[config.mk]
export PLATFORM = asap7
export DESIGN_NAME = sample_ctrl_mc
export DESIGN_NICKNAME = d
export VERILOG_FILES = /design/src/rtl/sample_ctrl_mc.sv
export SDC_FILE = /design/constraint.sdc
export NUM_CORES = 1
export LEC_CHECK = 0
export BUFFER_PORTS_ARGS = -buffer_cell BUFx2_ASAP7_75t_R
export CORE_ASPECT_RATIO = 1.1
export CORE_UTILIZATION = 53
export CORNER = WC
export DETAILED_ROUTE_END_ITERATION = 7
export PLACE_DENSITY_LB_ADDON = 0.15
export SETUP_SLACK_MARGIN = 15.0
export SYNTH_ARGS = -nofsm -noshare
export SYNTH_HDL_FRONTEND = slang
export SYNTH_SLANG_ARGS = --single-unit
[constraint.sdc]
# times in ps, capacitances in fF
create_clock -name clk -period 360 [get_ports clk]
set_input_delay 36 -clock clk [delete_from_list [all_inputs] [get_ports clk]]
set_output_delay 36 -clock clk [all_outputs]
set_load 2 [all_outputs]
[src/rtl/sample_ctrl_mc.sv]
// sample_ctrl_mc: per-channel two-phase handshake sampler with a timing-resiliency
// window, bounded re-sampling on error, and sticky fail/protocol flags.
// Ports: clk, rst (sync, active-high); req_i/hold_i/err_i per channel; clr_i clears
//   sticky flags; sample_o/retry_o one-cycle pulses; ack_o two-phase acknowledge;
//   fail_o/proto_err_o sticky flags. All outputs registered.
// Optional macro SAMPLE_SYNC_EN: two-flop synchronizers on req_i/hold_i/err_i (+2 cycles).
module sample_ctrl_mc #(
  parameter int N_CH      = 4,
  parameter int WIN       = 2,
  parameter int MAX_RETRY = 3
) (
  input  logic            clk,
  input  logic            rst,
  input  logic [N_CH-1:0] req_i,
  input  logic [N_CH-1:0] hold_i,
  input  logic [N_CH-1:0] err_i,
  input  logic            clr_i,
  output logic [N_CH-1:0] sample_o,
  output logic [N_CH-1:0] ack_o,
  output logic [N_CH-1:0] retry_o,
  output logic [N_CH-1:0] fail_o,
  output logic [N_CH-1:0] proto_err_o
);

  localparam logic [3:0] WIN_LD = 4'(WIN - 1);
  localparam logic [2:0] MAX_R  = 3'(MAX_RETRY);

  typedef enum logic [1:0] {IDLE, SAMPLE, WINDOW} state_t;

  state_t          state     [N_CH];
  state_t          state_nxt [N_CH];
  logic [3:0]      win_cnt       [N_CH];
  logic [3:0]      win_cnt_nxt   [N_CH];
  logic [2:0]      retry_cnt     [N_CH];
  logic [2:0]      retry_cnt_nxt [N_CH];
  logic [N_CH-1:0] sample_nxt, ack_nxt, retry_nxt, fail_nxt, proto_nxt;
  logic [N_CH-1:0] req_use, hold_use, err_use;
  logic [N_CH-1:0] req_prev;

`ifdef SAMPLE_SYNC_EN
  logic [N_CH-1:0] req_s1, req_s2, hold_s1, hold_s2, err_s1, err_s2;

  always_ff @(posedge clk) begin
    if (rst) begin
      req_s1  <= '0;
      req_s2  <= '0;
      hold_s1 <= '0;
      hold_s2 <= '0;
      err_s1  <= '0;
      err_s2  <= '0;
    end else begin
      req_s1  <= req_i;
      req_s2  <= req_s1;
      hold_s1 <= hold_i;
      hold_s2 <= hold_s1;
      err_s1  <= err_i;
      err_s2  <= err_s1;
    end
  end

  assign req_use  = req_s2;
  assign hold_use = hold_s2;
  assign err_use  = err_s2;
`else
  assign req_use  = req_i;
  assign hold_use = hold_i;
  assign err_use  = err_i;
`endif

  always_comb begin
    sample_nxt = '0;
    retry_nxt  = '0;
    ack_nxt    = ack_o;
    // Clear first so that a set event in the same cycle wins.
    fail_nxt   = fail_o & ~{N_CH{clr_i}};
    proto_nxt  = proto_err_o & ~{N_CH{clr_i}};
    for (int i = 0; i < N_CH; i++) begin
      state_nxt[i]     = state[i];
      win_cnt_nxt[i]   = win_cnt[i];
      retry_cnt_nxt[i] = retry_cnt[i];

      // Any req edge while a token is in flight is a protocol violation.
      if (state[i] != IDLE && req_use[i] != req_prev[i]) begin
        proto_nxt[i] = 1'b1;
      end

      case (state[i])
        IDLE: begin
          if ((req_use[i] ^ ack_o[i]) && !hold_use[i]) begin
            state_nxt[i]  = SAMPLE;
            sample_nxt[i] = 1'b1;
          end
        end
        SAMPLE: begin
          win_cnt_nxt[i] = WIN_LD;
          state_nxt[i]   = WINDOW;
        end
        WINDOW: begin
          if (win_cnt[i] != 4'd0) begin
            win_cnt_nxt[i] = win_cnt[i] - 4'd1;
          end else if (!err_use[i]) begin
            ack_nxt[i]       = ~ack_o[i];
            retry_cnt_nxt[i] = '0;
            state_nxt[i]     = IDLE;
          end else if (retry_cnt[i] < MAX_R) begin
            retry_cnt_nxt[i] = retry_cnt[i] + 3'd1;
            sample_nxt[i]    = 1'b1;
            retry_nxt[i]     = 1'b1;
            state_nxt[i]     = SAMPLE;
          end else begin
            // Retries exhausted: flag it but still pass the token on.
            fail_nxt[i]      = 1'b1;
            ack_nxt[i]       = ~ack_o[i];
            retry_cnt_nxt[i] = '0;
            state_nxt[i]     = IDLE;
          end
        end
        default: state_nxt[i] = IDLE;
      endcase
    end
  end

  always_ff @(posedge clk) begin
    if (rst) begin
      for (int i = 0; i < N_CH; i++) begin
        state[i]     <= IDLE;
        win_cnt[i]   <= '0;
        retry_cnt[i] <= '0;
      end
      sample_o    <= '0;
      ack_o       <= '0;
      retry_o     <= '0;
      fail_o      <= '0;
      proto_err_o <= '0;
      req_prev    <= '0;
    end else begin
      for (int i = 0; i < N_CH; i++) begin
        state[i]     <= state_nxt[i];
        win_cnt[i]   <= win_cnt_nxt[i];
        retry_cnt[i] <= retry_cnt_nxt[i];
      end
      sample_o    <= sample_nxt;
      ack_o       <= ack_nxt;
      retry_o     <= retry_nxt;
      fail_o      <= fail_nxt;
      proto_err_o <= proto_nxt;
      req_prev    <= req_use;
    end
  end

endmodule
==> results of run 1 <==
-- synthesized netlist by cell type, types with 2 or more instances --
library cell and number:
BUFx6f 5, XNOR2x2 2, AOI211x1 3, NAND3x1 5, OAI21x1 7, AO32x1 4, OA211x2 7, BUFx2 15
XOR2x2 8, BUFx5 2, NAND2x1 9, AND4x1 15, AOI21x1 14, INVx1 47, DFFHQNx1 56, AO21x1 4
NOR2x1 24, AOI221x1 4, AND3x1 22, AND2x2 19, OR4x1 5, OR3x1 14, AOI22x1 2, OA21x2 16
-- worst max-delay path, cell delays in order, from the launching register on --
cell and delay, ps:
DFFHQNx1 101, AND3x1 54, AND4x1 78, BUFx2 51
NOR2x1 17, OA21x2 41
-- worst min path at each step --
stage,start,to,slack (ps)
final,clr_i,proto_err_o[0],7
after global routing,clr_i,proto_err_o[3],2
after CTS,clr_i,proto_err_o[0],6
after detailed placement,req_i[2],req_prev[2],79
after global placement,req_i[2],req_prev[2],79
after floorplan,req_i[0],req_prev[0],46
-- timing repair --
item	4_1_cts	5_1_grt
hold buffers	17	0
setup endpoints to repair	0	1
hold endpoints to repair	18	0
setup buffers	0	1
-- cell usage in the layout, fill, tap and decap left out --
cell type  synthesis  routed
AO22x1             1       1
BUFx5              2       1
AOI22x1            2       2
BUFx10             0       1
AND3x1            22      22
AND4x1            15      15
BUFx2             15      84
INVx2              0       1
AOI21x1           14      14
AO21x1             4       4
OR4x1              5       5
AOI211x1           3       3
AO32x1             4       4
INVx3              0       1
OR2x2              1       1
AOI221x1           4       4
XNOR2x2            2       2
NOR2x1            24      24
MAJx2              1       1
INVx1             47      46
OAI21x1            7       7
DFFHQNx1          56      56
NAND2x1            9       9
AND2x2            19      19
NAND3x1            5       5
OA21x2            16      16
OR3x1             14      14
OA211x2            7       7
XOR2x2             8       8
-- area by class of cell --
cell class              count  share of cell area
well taps                  66              0.0412
flip-flops and latches     56               0.350
inverters                  47              0.0443
multi-input cells         187               0.425
repair buffers             79               0.124
clock buffers               7              0.0137
clock inverters             1             0.00156
-- metrics by stage --
| stage | hold slack, ps | instances |
|---|---|---|
| 2_1_floorplan | 45.6 | 313 |
| 6_report | 6.61 | 443 |
| 3_5_place_dp | 79.3 | 417 |
| 5_1_grt | 1.55 | 443 |
| 4_1_cts | 5.96 | 442 |
| 3_3_place_gp | 79.0 | 417 |
-- per-layer routing --
layer,vias up,share of wire,track usage
M7,-,0,0
M6,0,0,0
M5,0,0.033,0.0214
M4,31,0.054,0.0194
M3,104,0.51,0.151
M2,1449,0.40,0.146
M1,1167,-,-
-- sequential cells by signal, indices dropped and copies added (netlist names) --
signal       count
retry_cnt        8
state            8
proto_err_o      4
retry_o          4
fail_o           4
sample_o         4
req_prev         4
win_cnt         16
ack_o            4
-- power by group through the flow --
stage,clock network [mW],logic (mW),registers [mW]
floorplan,0,0.0319,0.159
global placement,0,0.0389,0.159
detailed placement,0,0.0392,0.159
CTS,0.0688,0.0416,0.153
global route,0.0732,0.0437,0.154
finish,0.0679,0.0415,0.153
-- cells by family after synthesis --
family,Yosys count,synth area share
simple gates,114,0.263
buf+inv,70,0.104
compound gates,62,0.185
flops,56,0.404
xor+xnor,10,0.0397
fa+ha+maj,1,0.00325
==> flow_summary_export.csv, run 1 <==
group,metric,value,unit
power_and_ir_drop,p_leak,604,nW
synthesis,syn_area,40.4,um^2
synthesis,synth_top_cells_by_area,"DFFHQNx1, NOR2x1, INVx1",
die,chipWidth,10.3,um
route,vias,2751,
setup_path,r2r-start,"win_cnt[0][2]",
layout,nets,391,
setup_path,worst-path-max-fanout,6,
clock_tree,clockBufferDepth,2,
route,viasPerCell,6.21,
layout,drive_gt1_frac,0.377,
grt,grt_usage,0.0701,
route,ant_nets,0,
timing,hold_viol,0,
synthesis,netlist.top_cell.by_area,"DFFHQNx1",
route,initialDrtViolationCount,60,
timing,period_minus_slack,332,ps
placement,hpwl,467,um
die,core_area,73.6,um^2
power_and_ir_drop,p_switching,0.0680,mW
setup_path,critical_path_class,"register to register",
power_and_ir_drop,max-vdd-ir-drop,1890,uV
setup_path,reg2reg_depth,5,
die,die-area,115,um^2
placement,post-place-ws,26.2,ps
grt,grt_max_degree,19,
synthesis,synth_cell_type_count,28,
clock_tree,clkSlewWorstSetupHoldPaths,75,ps
synthesis,yosys_register_bits,56,
power_and_ir_drop,clockPowerShare,0.258,
power_and_ir_drop,total_power,0.263,mW
clock_tree,cts.sinks,56,
timing,timing.final.crit_share,0.923,
die,io-pin-count,35,
power_and_ir_drop,powerDensity,5630,mW/mm^2
placement,io_buffers,34,
layout,final_util,0.634,
clock_tree,numCtsBuffers,5,
min_path,hold_depth,4,
grt,grt_overflow,0,
synthesis,seq_area_frac_synth,0.404,
timing,skew,10.5,ps
clock_tree,clk_latency,89,ps
layout,area_delta_synth_final,15.6,%
synthesis,synth_ff_type,"DFFHQNx1",
route,routed_wl,634,um
setup_path,r2r_slack,28,ps
power_and_ir_drop,power_frac_seq,0.584,
timing,setup_viol,0,
route,first_pass_iters,6,
clock_tree,cts_tree,"built",
power_and_ir_drop,sw_frac_of_total,0.259,
route,wl_m4,34,um
route,wl_m2,256,um
layout,register_area,16.3,um^2
die,die_h,11.2,um
layout,multi_input_area,19.8,um^2
layout,design_area,46.7,um^2
placement,place_congestion,0.569,
route,m3_length,322,um
clock_tree,h-tree-depth,2,
synthesis,syn_area_per_cell,0.129,um^2
setup_path,start_kind,"register",
timing,rsz0062_at_grt,"false",
power_and_ir_drop,intPower,0.194,mW
timing,layout_setup_ws,27.7,ps
grt,grt_pass1_vias,2660,
synthesis,syn-num-nets,328,
grt,grt_pass1_wl,1090,um
timing,slew_headroom,0.668,
timing,setup_tns,0,ps
placement,placed_area,44.7,um^2
job,cap_violations,0,
power_and_ir_drop,pwr-share-comb,0.158,
clock_tree,ctsResizeCount,0,
layout,n_antenna_cell,0,
layout,fill_cells,418,
setup_path,end_kind,"register",
setup_path,rr_endpoint,"retry_cnt[0][0]",
run_status,status,"finished, final reports clean",
setup_path,cp-endpoint,"retry_cnt[0][0]",
route,route.detailed.drc,0,
synthesis,async_flop_share,0,
setup_path,crit_path_start,"win_cnt[0][2]",
setup_path,cp_data_required_time,458,ps
timing,worst_pin_slew,106,ps
die,start_util,0.548,
timing,fmax,3010,MHz
timing,drv_slew,0,
synthesis,yosysWarnings,1,
synthesis,synthesis.instances,313,
setup_path,arrival,430,ps
route,routedWlPerCell,1.43,um
die,rows,33,
clock_tree,root_buffer,"BUFx2",
min_path,hp-class,"input port to register",
synthesis,yosysTopAreaCellShare,0.404,
(Power assumes the default switching activity.)
==> run 2, diff against run 1 <==
ABC_AREA = 1   (was default)
BUFFER_PORTS_ARGS = default   (was -buffer_cell BUFx2_ASAP7_75t_R)
CORE_UTILIZATION = 55   (was 53)
DONT_BUFFER_PORTS = 1   (was default)
SLEW_MARGIN = 40   (was default)
==> flow_summary_export.csv, run 2 <==
group,metric,value,unit
timing,setup_tns,0,ps
clock_tree,h-tree-depth,2,
layout,drive_gt1_frac,0.275,
setup_path,cp.depth,6,
setup_path,worstPathCellList,"INVx2, NOR2x1, OR4x1, BUFx2, BUFx2, AOI21x1",
die,die-area,118,um^2
setup_path,end_kind,"register",
grt,grt_pass1_vias,2564,
route,routed_wl,630,um
setup_path,crit_top_cell,"BUFx2",
synthesis,synth_common_cells,"INVx1, DFFHQNx1, NAND2x1, AOI21x1, NOR2x1",
placement,hpwl,451,um
min_path,hold_depth,4,
setup_path,arrival,399,ps
grt,grt_pass1_wl,1060,um
route,first_pass_iters,2,
timing,worst_pin_slew,129,ps
clock_tree,clk_latency,88,ps
die,io-pin-count,35,
power_and_ir_drop,powerDensity,5320,mW/mm^2
clock_tree,clockBufferDepth,2,
clock_tree,cts.sinks,56,
route,routedWlPerCell,1.41,um
setup_path,crit_slowest_cell,"DFFHQNx1",
grt,grt_overflow,0,
setup_path,worst-path-max-fanout,3,
grt,grt_max_degree,50,
timing,drv_slew,0,
synthesis,synth_top_cells_by_area,"DFFHQNx1, AOI21x1, NAND2x1",
clock_tree,root_buffer,"BUFx2",
synthesis,yosys_register_bits,56,
clock_tree,numCtsBuffers,5,
layout,final_common_cell,"INVx1",
power_and_ir_drop,p_leak,588,nW
die,core_area,77.3,um^2
setup_path,crit_family,"flip-flops",
placement,place_congestion,0.538,
synthesis,netlist.top_cell.by_area,"DFFHQNx1",
layout,n_antenna_cell,0,
setup_path,cp_slowest_stage_delay,115,ps
setup_path,cp_num_buf_inv,3,
setup_path,critical_path_class,"register to register",
timing,slew_headroom,0.598,
timing,skew,9.82,ps
synthesis,seq_area_frac_synth,0.378,
timing,fmax,3050,MHz
layout,top_regs,"win_cnt: 16 flops, retry_cnt: 8 flops, state: 8 flops",
route,vias,2623,
min_path,hp-class,"input port to register",
setup_path,reg2reg_depth,6,
run_status,status,"finished, final reports clean",
synthesis,async_flop_share,0,
layout,area_delta_synth_final,12.3,%
synthesis,synth_ff_type,"DFFHQNx1",
synthesis,syn-num-nets,349,
layout,largest_reg_flops,16,
setup_path,cp_data_required_time,432,ps
clock_tree,clkSlewWorstSetupHoldPaths,75,ps
synthesis,yosysMostFrequentCell,"INVx1",
synthesis,syn_area_per_cell,0.129,um^2
power_and_ir_drop,max-vdd-ir-drop,1780,uV
route,ant_nets,0,
layout,design_area,48.5,um^2
timing,period_minus_slack,327,ps
synthesis,yosysWarnings,1,
synthesis,synth_cell_type_count,25,
route,viasPerCell,5.88,
timing,timing.final.crit_share,0.910,
synthesis,yosysTopAreaCellShare,0.378,
grt,grt_usage,0.0683,
die,rows,34,
job,cap_violations,0,
timing,rsz0062_at_grt,"false",
layout,largest_register,"win_cnt",
route,route.detailed.drc,0,
placement,placed_area,44.8,um^2
die,chipWidth,10.5,um
clock_tree,cts_tree,"built",
layout,nets,392,
route,initialDrtViolationCount,21,
synthesis,syn_area,43.2,um^2
die,die_h,11.3,um
timing,setup_viol,0,
placement,io_buffers,0,
layout,layout_common_cells,"INVx1, DFFHQNx1, BUFx2",
synthesis,synthesis.instances,334,
die,start_util,0.559,
timing,whs,5.09,ps
setup_path,start_kind,"register",
timing,hold_viol,0,
run 2: changes by cell type in the layout (fill, tap and decap cells not counted), moves of 15 or more:
cell	before	now
BUFx2	84	47
INVx1	46	61
NAND2x1	9	40
AND4x1	15	0
AOI21x1	14	35
run 2: what timing repair did:
action                                  CTS  global route
setup buffers                             0             1
hold endpoints to repair                 52             1
endpoints found under the setup margin    0             1
hold buffers                             39             1
run 2: report_power, final:
| part | internal [mW] | total, mW | switching [mW] |
|---|---|---|---|
| clock network | 0.0193 | 0.0625 | 0.0432 |
| registers | 0.150 | 0.155 | 0.00476 |
| logic | 0.0161 | 0.0404 | 0.0239 |
| total | 0.186 | 0.258 | 0.0718 |
run 2: kinds of logic after synthesis:
family,after synthesis,share of synthesized area
buf+inv,78,0.0911
compound gates,72,0.182
simple gates,127,0.346
flops,56,0.378
xor+xnor,1,0.00371
run 2: path summary, 6_finish.rpt:
check                           slack, ps     startpoint       endpoint
worst max-delay path                   33       ack_o[3]    sample_o[3]
worst min-delay path                    5       req_i[1]    req_prev[1]
worst max register to register         33       ack_o[3]    sample_o[3]
worst min register to register         98  win_cnt[2][0]  win_cnt[2][0]
run 2: per-layer routing:
| metal | GRT usage | wire length (um) |
|---|---|---|
| M2 | 0.138 | 245 |
| M3 | 0.149 | 323 |
| M4 | 0.0270 | 48 |
| M5 | 0.0177 | 13 |
| M6 | 0 | 0 |
| M7 | 0 | 0 |
run 2: cell type report:
| type | instances | area, um^2 |
|---|---|---|
| Fill cell | 408 | 28.8 |
| Inverter | 73 | 3.56 |
| Sequential cell | 56 | 16.3 |
| Clock buffer | 8 | 0.627 |
| Tap cell | 68 | 1.98 |
| Multi-Input combinational cell | 200 | 22.9 |
| Timing Repair Buffer | 41 | 3.09 |
run 2: through the flow:
stage / power, mW / util / cells / worst slack, ps
CTS: 0.260 / 0.626 / 444 / 28.6
floorplan: 0.193 / - / 334 / 67.1
global placement: 0.192 / 0.580 / 397 / 60.5
detailed placement: 0.193 / 0.580 / 397 / 57.6
finish: 0.258 / 0.628 / 446 / 32.5
global route: 0.266 / 0.628 / 446 / 19.4
run 2: worst reg2reg max path: stages, from the launching register on:
cell      delay [ps]
DFFHQNx1         115
INVx2             39
NOR2x1            23
OR4x1             55
BUFx2             34
BUFx2             30
AOI21x1           16
==> run 3, diff against run 2 <==
CORE_ASPECT_RATIO = 1.75   (was 1.1)
TNS_END_PERCENT = 1   (was default)
==> flow_summary_export.csv, run 3 (synthesis gave the netlist of run 2 again) <==
group,metric,value,unit
run_status,status,"finished, final reports clean",
layout,stdcell_count,448,
clock_tree,h-tree-depth,2,
clock_tree,cts.sinks,56,
route,viasPerCell,5.60,
route,routed_wl,632,um
setup_path,end_kind,"register",
layout,layout_common_cells,"INVx1, DFFHQNx1, NAND2x1",
layout,nets,377,
power_and_ir_drop,clockPowerShare,0.267,
setup_path,start_kind,"register",
layout,n_antenna_cell,0,
grt,grt_pass1_vias,2654,
power_and_ir_drop,power_frac_seq,0.585,
timing,slew_headroom,0.604,
timing,skew,5.88,ps
timing,setup_tns,0,ps
clock_tree,root_buffer,"BUFx4",
die,rows,43,
min_path,hp-class,"input port to register",
placement,dp_cells,415,
grt,grt_use_m4,0.0244,
setup_path,cp_slowest_stage_delay,108,ps
clock_tree,clkSlewWorstSetupHoldPaths,44,ps
placement,hpwl,480,um
power_and_ir_drop,sw_frac_of_total,0.270,
route,vias,2510,
job,cap_violations,0,
power_and_ir_drop,p_switching,0.0714,mW
timing,fmax,3120,MHz
setup_path,cp_data_required_time,431,ps
layout,top_regs,"win_cnt: 16 flops, retry_cnt: 8 flops, state: 8 flops",
setup_path,worstPathCellList,"INVx2, NOR2x1, OR4x1, BUFx2, AOI21x1, BUFx2",
clock_tree,cts_setup_buffers,0,
power_and_ir_drop,powerDensity,5510,mW/mm^2
grt,grt_pass1_wl,1100,um
power_and_ir_drop,intPower,0.193,mW
setup_path,crit_top_cell,"BUFx2",
setup_path,worst-path-max-fanout,3,
grt,grt_max_degree,49,
timing,whs,2.67,ps
die,die_h,13.7,um
die,start_util,0.560,
grt,grt_overflow,0,
die,die-area,119,um^2
grt,m2_usage,0.120,
die,chipWidth,8.70,um
grt,grt_usage,0.0704,
clock_tree,numCtsBuffers,5,
timing,setup_viol,0,
grt,use_m3,0.165,
power_and_ir_drop,max-vdd-ir-drop,1950,uV
power_and_ir_drop,pwr-share-comb,0.147,
setup_path,arrival,392,ps
setup_path,crit_slowest_cell,"DFFHQNx1",
timing,hold_viol,0,
layout,drive_gt1_frac,0.243,
clock_tree,cts_tree,"built",
timing,rsz0062_at_grt,"false",
route,ant_nets,0,
route,route.detailed.drc,0,
placement,io_buffers,0,
placement,place_congestion,0.514,
layout,largest_reg_flops,16,
die,core_area,77.1,um^2
clock_tree,clockBufferDepth,2,
layout,final_common_cell,"INVx1",
power_and_ir_drop,p_leak,567,nW
grt,busiest_layer,"M3",
die,io-pin-count,35,
timing,timing.final.crit_share,0.891,
route,routedWlPerCell,1.41,um
route,first_pass_iters,3,
timing,period_minus_slack,321,ps
timing,drv_slew,0,
clock_tree,clk_latency,85,ps
setup_path,critical_path_class,"register to register",
layout,largest_register,"win_cnt",
route,initialDrtViolationCount,43,
timing,worst_pin_slew,127,ps
layout,area_delta_synth_final,11.3,%
run 3: routing by layer:
layer,vias up,wire length (um)
M7,-,0
M6,0,0
M5,0,26
M4,23,33
M3,55,355
M2,1337,216
M1,1095,-
run 3: power by group through the flow:
stage               registers, mW  clock network (mW)  logic (mW)
floorplan                   0.161                   0      0.0319
global placement            0.161                   0      0.0313
detailed placement          0.161                   0      0.0314
CTS                         0.155              0.0727      0.0392
global route                0.155              0.0762      0.0413
finish                      0.155              0.0708      0.0391
run 3: worst paths after layout:
check                                      to          start  slack, ps  cells after the start
worst max-delay path              state[2][0]       ack_o[2]         39                      6
worst min-delay path                fail_o[0]          clr_i          3                      3
worst max register to register    state[2][0]       ack_o[2]         39                      6
worst min register to register  win_cnt[2][0]  win_cnt[2][0]         99                      1
run 3: layout make-up:
| class | count | area, um^2 |
|---|---|---|
| tap | 86 | 2.51 |
| inverter | 73 | 3.56 |
| multi-input combinational | 200 | 22.9 |
| clock buffer | 7 | 0.744 |
| sequential | 56 | 16.3 |
| timing repair buffer | 26 | 2.00 |
| fill | 453 | 29.0 |
run 3: timing repair:
item | 4_1_cts | 5_1_grt
endpoints found under the hold margin | 52 | 1
hold buffers | 25 | 1
setup endpoints to repair | 0 | 0
run 3: worst max-delay path, delay by kind of cell, from the launching register on:
family          cells  cell delay [ps]
flops               1              108
buf+inv             3              107
simple gates        2               73
compound gates      1               18
run 3: per-stage QoR:
step,utilization,power (mW),cell area [um^2],worst slack [ps]
floorplan,-,0.193,43.2,67.1
global placement,0.588,0.193,45.3,60.0
detailed placement,0.588,0.193,45.3,57.8
CTS,0.623,0.267,48.0,39.7
global route,0.624,0.273,48.1,28.0
finish,0.624,0.265,48.1,39.3
